## config.mk

```make
export PLATFORM = ihp-sg13g2
export DESIGN_NAME = booth_seq_ctrl
export DESIGN_NICKNAME = d
export VERILOG_FILES = /design/src/rtl/booth_seq_ctrl.sv
export SDC_FILE = /design/constraint.sdc
export NUM_CORES = 1
export LEC_CHECK = 0
export BUFFER_PORTS_ARGS = -buffer_cell sg13g2_buf_2
export CAP_MARGIN = 25
export CORE_AREA = 17 17 80 83
export DETAILED_ROUTE_END_ITERATION = 6
export DIE_AREA = 0 0 97 100
export PLACE_DENSITY = 0.31
export SETUP_SLACK_MARGIN = 0.5
export SLEW_MARGIN = 20
export SYNTH_ARGS = -nofsm -noshare
export SYNTH_HDL_FRONTEND = slang
export SYNTH_SLANG_ARGS = --single-unit
```

## constraint.sdc

```tcl
create_clock -name clk -period 1.8 [get_ports clk]
set_input_delay 0.09 -clock clk [delete_from_list [all_inputs] [get_ports clk]]
set_output_delay 0.09 -clock clk [all_outputs]
set_load 0.01 [all_outputs]
```

## src/rtl/booth_seq_ctrl.sv

```systemverilog
`default_nettype none
// ============================================================================
// Module   : booth_seq_ctrl
// Purpose  : Sequencer for a radix-2 Booth multiplier datapath (A, Q/Q-1, M).
// Revision : 1.0 - initial release
// ============================================================================
module booth_seq_ctrl #(
  parameter int DATA_WIDTH = 4,
  localparam int CNT_WIDTH = $clog2(DATA_WIDTH) + 1
) (
  input  logic                 clk,
  input  logic                 rst,
  input  logic                 start,
  input  logic [1:0]           booth_bits,
  output logic                 load_default,
  output logic                 acc_we,
  output logic                 alu_sub,
  output logic                 shift_en,
  output logic                 busy,
  output logic                 done,
  output logic [CNT_WIDTH-1:0] count
);

  localparam logic [CNT_WIDTH-1:0] C_ITERS = CNT_WIDTH'(DATA_WIDTH);
  localparam logic [CNT_WIDTH-1:0] C_LAST  = CNT_WIDTH'(1);

  typedef enum logic [2:0] {
    S_IDLE  = 3'd0,
    S_INIT  = 3'd1,
    S_EVAL  = 3'd2,
    S_SHIFT = 3'd3,
    S_DONE  = 3'd4
  } state_t;

  state_t               r_state;
  state_t               w_state_next;
  logic [CNT_WIDTH-1:0] r_count;
  logic [CNT_WIDTH-1:0] w_count_next;

  always_ff @(posedge clk) begin
    if (rst) begin
      r_state <= S_IDLE;
      r_count <= '0;
    end else begin
      r_state <= w_state_next;
      r_count <= w_count_next;
    end
  end

  // booth_bits is only looked at inside EVAL so an undriven operand bus
  // outside that state can never reach the strobes.
  always_comb begin
    w_state_next = r_state;
    w_count_next = r_count;
    load_default = 1'b0;
    acc_we       = 1'b0;
    alu_sub      = 1'b0;
    shift_en     = 1'b0;
    busy         = 1'b0;
    done         = 1'b0;
    case (r_state)
      S_IDLE: begin
        if (start) w_state_next = S_INIT;
      end
      S_INIT: begin
        load_default = 1'b1;
        busy         = 1'b1;
        w_count_next = C_ITERS;
        w_state_next = S_EVAL;
      end
      S_EVAL: begin
        busy = 1'b1;
        case (booth_bits)
          2'b01:   acc_we = 1'b1;
          2'b10: begin
            acc_we  = 1'b1;
            alu_sub = 1'b1;
          end
          default: ;
        endcase
        w_state_next = S_SHIFT;
      end
      S_SHIFT: begin
        shift_en     = 1'b1;
        busy         = 1'b1;
        w_count_next = r_count - C_LAST;
        w_state_next = (r_count == C_LAST) ? S_DONE : S_EVAL;
      end
      S_DONE: begin
        done         = 1'b1;
        w_state_next = S_IDLE;
      end
      default: w_state_next = S_IDLE;
    endcase
  end

  assign count = r_count;

endmodule
`default_nettype wire

```

==> metrics.txt, run 1 <==
Synth Flop Type=dfrbpq_1; crit end category=output pin; total power=0.289 mW; vias in the first global route=316; Yosys top cell area share=49.5%; die height=100 um; worst setup skew after layout=7.26 ps; routability cong.=0.447; Leakage=186 nW; WHS Path Cells=2; drt pass-1 iters=2; initial core utilization=15.7%; Pwr Density=373 nW/um2; final wirelength=1230 um; final worst path period share=48.9%; max-slew violations=0; first-pass GRT wire length=2000 um; Cell variety after synth=17; # clock sinks=6; postcts setup bufs=0; post-synthesis xor/xnor area fraction=2.45%; maximum vdd drop=1.05 mV; CP max-delay cell=dfrbpq_1; top cells by count, synth=nor2_1, dfrbpq_1, and2_1, inv_1, o21ai_1; DRT antenna net count=0; status=complete, no violations; unrepaired setup endpoints after global routing=no; Largest stage delay, worst path=240 ps; final setup violating endpoints=0; clock-pin slew on the worst setup and hold paths=40 ps; fmax=1140 MHz; Longest Clk Path Bufs=2; Final Critical Period=881 ps; multiplexer share of the synthesized area=3.36%; TritonCTS clock tree=done; max_slew headroom=93.8%; sequential area share after synthesis=49.5%; GR Overflow Total=0; slew of the pin with the lowest slew margin=156 ps; Die ar.=9700 um2; initial antenna violation count=0; Synth area leaders=dfrbpq_1, nor2_1, and2_1; required time worst endpoint=1710 ps; max-fanout violation count=0; sequential cell area=294 um2; Tap Count=0; I/O Buffers=13; Max Cap Violations=0; Vias/cell=4.95; CTS H-tree lvls=1; combined area of the multi-input logic cells=276 um2; FF+latch count, synth=6; Resized cells post-CTS=0; Synth Cell Area=593 um2; Ports=14; final hold viol count=0; Total GRT Usage=2.06%; TNS Setup=0 ps; Core Rows=16; Num CTS Buffers=3; Crit Path Max Fanout=8; layout cell share with drive strength beyond 1=28.3%; R2R depth=3; Syn Inst Count=39; Hold Path Class=in2reg; Die W=97 um; Setup WS post-layout=919 ps; crit start category=flop; via count=297; largest net degree at the start of global routing=9; area leader, netlist=dfrbpq_1; Post-CTS Hold Buffers=0; crit path kind=reg2out; Wirelength per Cell=20.5 um; WHS=111 ps; simple-gate share of the synthesized area=33.0%; DRC Markers=0; Detailed Place HPWL=997 um; largest family of logic cells by synthesized area=simple AND/OR/NAND/NOR gates; Synthesis Warnings=1; antenna cells=0; fin util=20.5%; Layout area overhead=30.6%; Core Region=3770 um2; complex-gate fraction of the synthesized area=7.65%; Starting DRT DRC Count=21; fill count=289; Layout Nets=67; most frequent cell after synthesis=nor2_1; Synth Area per Inst=15.2 um2; worst path arrival time=790 ps; Root Buffer=buf_2; insertion delay to the later sink of the worst-skew pair=150 ps; post-place setup slack=1010 ps; cell chain of the critical path=nor2_1 > nand2_1 > nor3_1 > buf_2
path summary, 6_finish.rpt:
kind	startpoint	end	slack, ps
worst min register to register	count[2]	count[2]	330
worst max-delay path	r_state[2]	alu_sub	920
worst min-delay path	rst	r_state[0]	110
worst max register to register	r_state[1]	count[1]	1000
flip-flops by register name, summed over array words and instances (netlist names):
| name | count |
|---|---|
| count | 3 |
| r_state | 3 |
layout by cell type, fill, tap and decap left out:
| master | instances |
|---|---|
| nor3_1 | 2 |
| nand3b_1 | 1 |
| nand2_1 | 1 |
| nor2b_1 | 1 |
| buf_2 | 16 |
| nor2_1 | 9 |
| or3_1 | 1 |
| nand2b_1 | 1 |
| o21ai_1 | 3 |
| nor4_1 | 2 |
| and2_1 | 3 |
| inv_1 | 3 |
| and3_1 | 1 |
| mux2_2 | 1 |
| a21oi_1 | 2 |
| tiehi | 6 |
| dfrbpq_1 | 6 |
| xnor2_1 | 1 |
cells by family (layout without fill, tap and decap cells):
logic type | count (synthesis) | in the layout
AND/OR/NAND/NOR | 22 | 22
flip-flops | 6 | 6
AO/OA/AOI/OAI | 5 | 5
buffers and inverters | 3 | 19
other | 1 | 6
XOR/XNOR | 1 | 1
multiplexers | 1 | 1
layer usage:
| metal | global-route usage [%] | wire length, um | up-vias |
|---|---|---|---|
| Metal1 | - | - | 171 |
| Metal2 | 6.29 | 763 | 126 |
| Metal3 | 2.54 | 468 | 0 |
| Metal4 | 0 | 0 | 0 |
| Metal5 | 0 | 0 | - |
power breakdown:
| group | total [mW] | switching (mW) | internal, mW |
|---|---|---|---|
| Clock | 0.0644 | 0.0315 | 0.0328 |
| Combinational | 0.0304 | 0.0159 | 0.0145 |
| Sequential | 0.195 | 0.00595 | 0.189 |
layout make-up:
| type | instances | area share, % |
|---|---|---|
| inverters | 3 | 2.11 |
| repair buffers | 13 | 15.2 |
| clock buffers | 3 | 3.51 |
| tie cells | 6 | 5.62 |
| flip-flops and latches | 6 | 37.9 |
| multi-input cells | 29 | 35.6 |
critical path, delay by kind of cell (launching register included):
kind          cells  cell delay [ps]
simple gates      3              290
flops             1              240
buf+inv           1              110
metrics by stage:
| step | cell area [um2] | std cells |
|---|---|---|
| 2_1_floorplan | 630 | 44 |
| 3_3_place_gp | 748 | 57 |
| 3_5_place_dp | 748 | 57 |
| 4_1_cts | 775 | 60 |
| 5_1_grt | 775 | 60 |
| 6_report | 775 | 60 |
No activity file was read; power rests on OpenSTA's default activity.
==> run 2: changes to the inputs <==
--- a/config.mk
+++ b/config.mk
@@ -10,7 +10,7 @@
 export CORE_AREA = 17 17 80 83
 export DETAILED_ROUTE_END_ITERATION = 6
 export DIE_AREA = 0 0 97 100
-export PLACE_DENSITY = 0.31
+export PLACE_DENSITY = 0.32
 export SETUP_SLACK_MARGIN = 0.5
 export SLEW_MARGIN = 20
 export SYNTH_ARGS = -nofsm -noshare
==> constraint.sdc (replaced) <==
create_clock -name clk -period 0.8 [get_ports clk]
set_input_delay 0.04 -clock clk [delete_from_list [all_inputs] [get_ports clk]]
set_output_delay 0.04 -clock clk [all_outputs]
set_load 0.01 [all_outputs]
==> run 2 against run 1 <==
  * Via count rose by 8.8%
  * Clock-buffer cell count did not move
  * Clock power rose by 130%
  * Worst hold slack got worse by 39 ps
  * Register-to-register slack got worse by 950 ps
  * Total power rose by 140%
  * Combinational power rose to 3.1 times the previous value
  * Sequential cell count did not move
  * Sequential share of layout area fell by 5.3 points
  * Final area rose by 21%
  * Global-route usage rose by 0.16 points
==> metrics.txt, run 2 (synthesis gave the netlist of run 1 again) <==
Routed Metal2 length=664 um (was 763 um); first-pass GRT wire length=2120 um (was 2000 um); Layout area overhead=57.5% (was 30.6%); crit start category=flop (unchanged); fmax=1340 MHz; DRC Markers=0 (unchanged); Ports=14 (unchanged); maximum vdd drop=3.18 mV (was 1.05 mV); sequential cell area=305 um2 (was 294 um2); fill count=270 (was 289); initial core utilization=15.7% (unchanged); Crit Path Max Fanout=7 (was 8); Max Cap Violations=0 (unchanged); R2R Path Start=r_state[1] (unchanged); Total GRT Usage=2.22% (was 2.06%); fin util=24.8% (was 20.5%); WHS=71.9 ps (was 111 ps); via count=323 (was 297); Vias/cell=4.68 (was 4.95); largest net degree at the start of global routing=8 (was 9); Layout Nets=76 (was 67); Starting DRT DRC Count=26 (was 21); final worst path period share=93.2%; slew of the pin with the lowest slew margin=145 ps (was 156 ps); max-slew violations=0 (unchanged); GR Overflow Total=0 (unchanged); hold wc startpoint=rst (unchanged); crit path kind=reg2reg (was reg2out); Num CTS Buffers=3 (unchanged); clock-pin slew on the worst setup and hold paths=50 ps (was 40 ps); Die W=97 um (unchanged); cell chain of the critical path=nand3b_1 > or3_1 > a21oi_1 (was nor2_1 > nand2_1 > nor3_1 > buf_2); most frequent cells in the layout=buf_2, buf_1, dfrbpq_2, tiehi, nor2_1 (was buf_2, nor2_1, dfrbpq_1, tiehi); # clock sinks=6 (unchanged); CP max-delay cell=dfrbpq_2 (was dfrbpq_1); final hold viol count=0 (unchanged); final setup violating endpoints=0 (unchanged); crit end category=flop (was output pin); die height=100 um (unchanged); routability cong.=0.511 (was 0.447); drt pass-1 iters=2 (unchanged); worst path arrival time=770 ps (was 790 ps); Largest stage delay, worst path=230 ps (was 240 ps); Core Region=3770 um2 (unchanged); Metal3 Wirelength=674 um (was 468 um); CTS H-tree lvls=1 (unchanged); Hold Path Class=in2reg (unchanged); TNS Setup=0 ps (unchanged); Longest Clk Path Bufs=2 (unchanged); required time worst endpoint=820 ps (was 1710 ps); unrepaired setup endpoints after global routing=yes (was no); antenna cells=0 (unchanged); combined area of the multi-input logic cells=312 um2 (was 276 um2); max_slew headroom=94.2% (was 93.8%); Post-CTS Hold Buffers=0 (unchanged); Root Buffer=buf_2 (unchanged); status=complete, no violations (unchanged); max-fanout violation count=0 (unchanged); worst setup skew after layout=4.05 ps (was 7.26 ps); Leakage=181 nW (was 186 nW); commonest non-fill, non-tap cell in the layout=buf_2 (unchanged); TritonCTS clock tree=done (unchanged); layout cell share with drive strength beyond 1=46.4% (was 28.3%); final wirelength=1370 um (was 1230 um); Detailed Place HPWL=1070 um (was 997 um); Die ar.=9700 um2 (unchanged); Core Rows=16 (unchanged); Wirelength per Cell=19.9 um (was 20.5 um); insertion delay to the later sink of the worst-skew pair=150 ps (about the same); initial antenna violation count=0 (unchanged); worst setup path start=r_state[1] (was r_state[2]); Pwr Density=738 nW/um2 (was 373 nW/um2); Metal4 routed WL=34 um (was 0 um); Final Critical Period=745 ps; vias in the first global route=360 (was 316); Tap Count=0 (unchanged); I/O Buffers=13 (unchanged); DRT antenna net count=0 (unchanged)
-- run 2: changes by cell type in the layout (fill, tap and decap cells not counted), moves of 3 or more --
cell,delta
buf_8,+3
nor2_2,+4
dfrbpq_1,-6
dfrbpq_2,+6
buf_1,+7
nor2_1,-4
-- run 2: layout make-up --
class                           count  area share, %
Clock buffer                        3           2.91
Inverter                            3           1.75
Multi-Input combinational cell     29           33.4
Sequential cell                     6           32.6
Tie cell                            6           4.66
Timing Repair Buffer               22           24.7
-- run 2: where the power goes --
| group | switching, mW | internal, mW |
|---|---|---|
| registers | 0.0165 | 0.429 |
| logic | 0.0433 | 0.0499 |
| clock network | 0.0764 | 0.0739 |
-- run 2: critical path, delay by kind of cell, from the launching register on --
kind	cells	cell delay, ps
and+or+nand+nor	2	320
DFF	1	230
AOI/OAI and AO/OA	1	60
-- run 2: per-stage QoR --
step,instance area [um2],total power [mW],instances,worst slack (ps)
5_1_grt,934,0.716,69,7.80
3_5_place_dp,777,0.520,58,46.7
6_report,934,0.689,69,54.5
2_1_floorplan,651,0.483,44,136
3_3_place_gp,777,0.520,58,59.4
4_1_cts,867,0.686,66,72.8
-- run 2: repair_timing --
action	in CTS	in global routing
setup buffers	5	3
setup endpoints to repair	15	15
gates resized for setup	6	4
pin swaps	5	0
-- run 2: metal layers --
metal / GRT usage [%] / vias up / part of all wire (%)
Metal1: - / 188 / -
Metal2: 5.11 / 128 / 48
Metal3: 3.91 / 7 / 49
Metal4: 0 / 0 / 2.5
Metal5: 0 / - / 0
-- run 2: worst paths after layout --
| path | to | slack, ps | depth (start not counted) |
|---|---|---|---|
| hold / removal | count[1] | 70 | 2 |
| setup / recovery | count[1] | 50 | 3 |
| hold reg to reg | count[2] | 330 | 2 |
| setup reg to reg | count[1] | 50 | 3 |
==> run 3: changes to the inputs <==
--- a/config.mk
+++ b/config.mk
@@ -7,9 +7,9 @@
 export LEC_CHECK = 0
 export BUFFER_PORTS_ARGS = -buffer_cell sg13g2_buf_2
 export CAP_MARGIN = 25
-export CORE_AREA = 17 17 80 83
+export CORE_AREA = 20 20 83 86
 export DETAILED_ROUTE_END_ITERATION = 6
-export DIE_AREA = 0 0 97 100
+export DIE_AREA = 0 0 103 106
 export PLACE_DENSITY = 0.32
 export SETUP_SLACK_MARGIN = 0.5
 export SLEW_MARGIN = 20
==> run 3 against run 2 <==
  * Fmax grew 5.4%
  * Cell count shrank 2.9%
  * Worst setup slack gained 38 ps
  * Clock skew shrank 1.9 ps
  * Combinational power grew 4.5%
  * Die area grew 13%
  * Via count shrank 5.3%
  * Critical endpoint is now alu_sub
  * Largest cell class is now flip-flops and latches
  * Highest routed layer is now Metal3
==> metrics.txt, run 3 (synthesis gave the netlist of run 1 again) <==
status=complete, no violations (unchanged); GR Overflow Total=0 (unchanged); Crit Path Max Fanout=5 (was 7); sequential power share=64.9% (was 64.6%); Ports=14 (unchanged); Hold Path Class=in2reg (unchanged); worst path arrival time=670 ps (was 770 ps); antenna cells=0 (unchanged); maximum vdd drop=3.38 mV (was 3.18 mV); hold wc startpoint=rst (unchanged); WHS Path Cells=2 (unchanged); switching share of power=18.5% (was 19.8%); Detailed Place HPWL=1100 um (was 1070 um); R2R Path Start=r_state[2] (was r_state[1]); via count=306 (was 323); final wirelength=1410 um (was 1370 um); final hold viol count=0 (unchanged); Crit Reg-Reg Endpoint=count[1] (unchanged); Setup WS post-layout=92.8 ps (was 54.5 ps); worst setup skew after layout=2.14 ps (was 4.05 ps); TNS Setup=0 ps (unchanged); I/O Buffers=13 (unchanged); Starting DRT DRC Count=8 (was 26); vias in the first global route=309 (was 360); crit end category=output pin (was flop); sw power=0.126 mW (was 0.136 mW); unrepaired setup endpoints after global routing=yes (unchanged); first-pass GRT wire length=2110 um (was 2120 um); insertion delay to the later sink of the worst-skew pair=140 ps (was 150 ps); slew of the pin with the lowest slew margin=153 ps (was 145 ps); Tap Count=0 (unchanged); crit path kind=reg2out (was reg2reg); sequential cell area=305 um2 (unchanged); commonest non-fill, non-tap cell in the layout=buf_2 (unchanged); # clock sinks=6 (unchanged); Num CTS Buffers=3 (unchanged); max_slew headroom=93.9% (was 94.2%); Total GRT Usage=1.94% (was 2.22%); drt pass-1 iters=3 (was 2); crit start category=flop (unchanged); Core Region=3770 um2 (unchanged); R2R depth=3 (unchanged); clock-pin slew on the worst setup and hold paths=40 ps (was 50 ps); Leakage=180 nW (was 181 nW); DRT antenna net count=0 (unchanged); max-slew violations=0 (unchanged); R2R Setup Slk=90 ps (was 50 ps); fmax=1410 MHz (was 1340 MHz); initial core utilization=15.7% (unchanged); final worst path period share=88.4% (was 93.2%); Layout area overhead=55.4% (was 57.5%); TritonCTS clock tree=done (unchanged); Final Critical Period=707 ps (was 745 ps); post-place setup slack=75.7 ps (was 46.7 ps); Vias/cell=4.57 (was 4.68); Die ar.=10900 um2 (was 9700 um2); Pwr Density=740 nW/um2 (was 738 nW/um2); Longest Clk Path Bufs=2 (unchanged); Root Buffer=buf_2 (unchanged); Post-CTS Hold Buffers=0 (unchanged); Layout Nets=74 (was 76); layout cell share with drive strength beyond 1=46.3% (was 46.4%); final setup violating endpoints=0 (unchanged); Combinational Power Share=14.3% (was 13.5%); Max Cap Violations=0 (unchanged); max-fanout violation count=0 (unchanged); CTS H-tree lvls=1 (unchanged); routability cong.=0.537 (was 0.511); initial antenna violation count=0 (unchanged); fill count=279 (was 270); Hold EP=count[0] (was count[1]); clock share of power=20.8% (was 21.8%); largest net degree at the start of global routing=7 (was 8); DRC Markers=0 (unchanged); die height=106 um (was 100 um); combined area of the multi-input logic cells=298 um2 (was 312 um2); Wirelength per Cell=21.0 um (was 19.9 um); most frequent cells in the layout=buf_2, nor2_1, dfrbpq_2, tiehi (was buf_2, buf_1, dfrbpq_2, tiehi, nor2_1); Core Rows=16 (unchanged); Die W=103 um (was 97 um); Internal Pwr Total=0.556 mW (was 0.553 mW); required time worst endpoint=760 ps (was 820 ps)
run 3: worst max path at each step:
stage          cells past startpoint  slack (ps)       start  endpoint
3_5_place_dp                       3          80  r_state[1]  count[1]
4_1_cts                            3          80  r_state[1]  shift_en
5_1_grt                            3          30  r_state[1]  count[2]
3_3_place_gp                       3          70  r_state[2]  count[2]
2_1_floorplan                      3         140  r_state[2]  count[1]
6_report                           4          90  r_state[1]   alu_sub
run 3: per-stage QoR:
stage | instances | power (mW) | hold slack [ps] | utilization (%) | area [um2]
2_1_floorplan | 44 | 0.483 | 92.7 | - | 651
3_3_place_gp | 57 | 0.522 | 220 | 20.4 | 769
3_5_place_dp | 57 | 0.520 | 208 | 20.4 | 769
4_1_cts | 66 | 0.683 | 53.1 | 23.4 | 882
5_1_grt | 67 | 0.718 | 49.1 | 24.4 | 922
6_report | 67 | 0.682 | 56.9 | 24.4 | 922
run 3: cell type report:
type	instances	share of cell area [%]
tie cells	6	4.72
multi-input cells	29	32.3
repair buffers	20	25.2
clock buffers	3	2.95
flip-flops and latches	6	33.1
inverters	3	1.77
run 3: layer usage:
metal / track usage [%] / wire length, um / vias up
Metal4: 0 / 0 / 0
Metal3: 3.52 / 666 / 0
Metal2: 4.32 / 742 / 120
Metal1: - / - / 186
Metal5: 0 / 0 / -
run 3: critical path: stages, from the launching register on:
cell	delay (ps)
dfrbpq_2	220
buf_8	80
nand2_2	60
nor3_2	70
buf_2	100
run 3: what timing repair did:
item | in CTS | in global routing
gates resized for setup | 6 | 2
pin swaps | 5 | 2
setup endpoints to repair | 15 | 15
setup buffers | 6 | 1
endpoints found under the hold margin | 0 | 0
run 3: power groups by stage:
stage                     logic, mW  clock network (mW)  registers (mW)
after floorplan              0.0389                   0           0.444
after global placement       0.0758                   0           0.447
after detailed placement     0.0736                   0           0.447
after CTS                    0.0878               0.152           0.443
after global routing          0.108               0.165           0.444
final                        0.0974               0.142           0.443
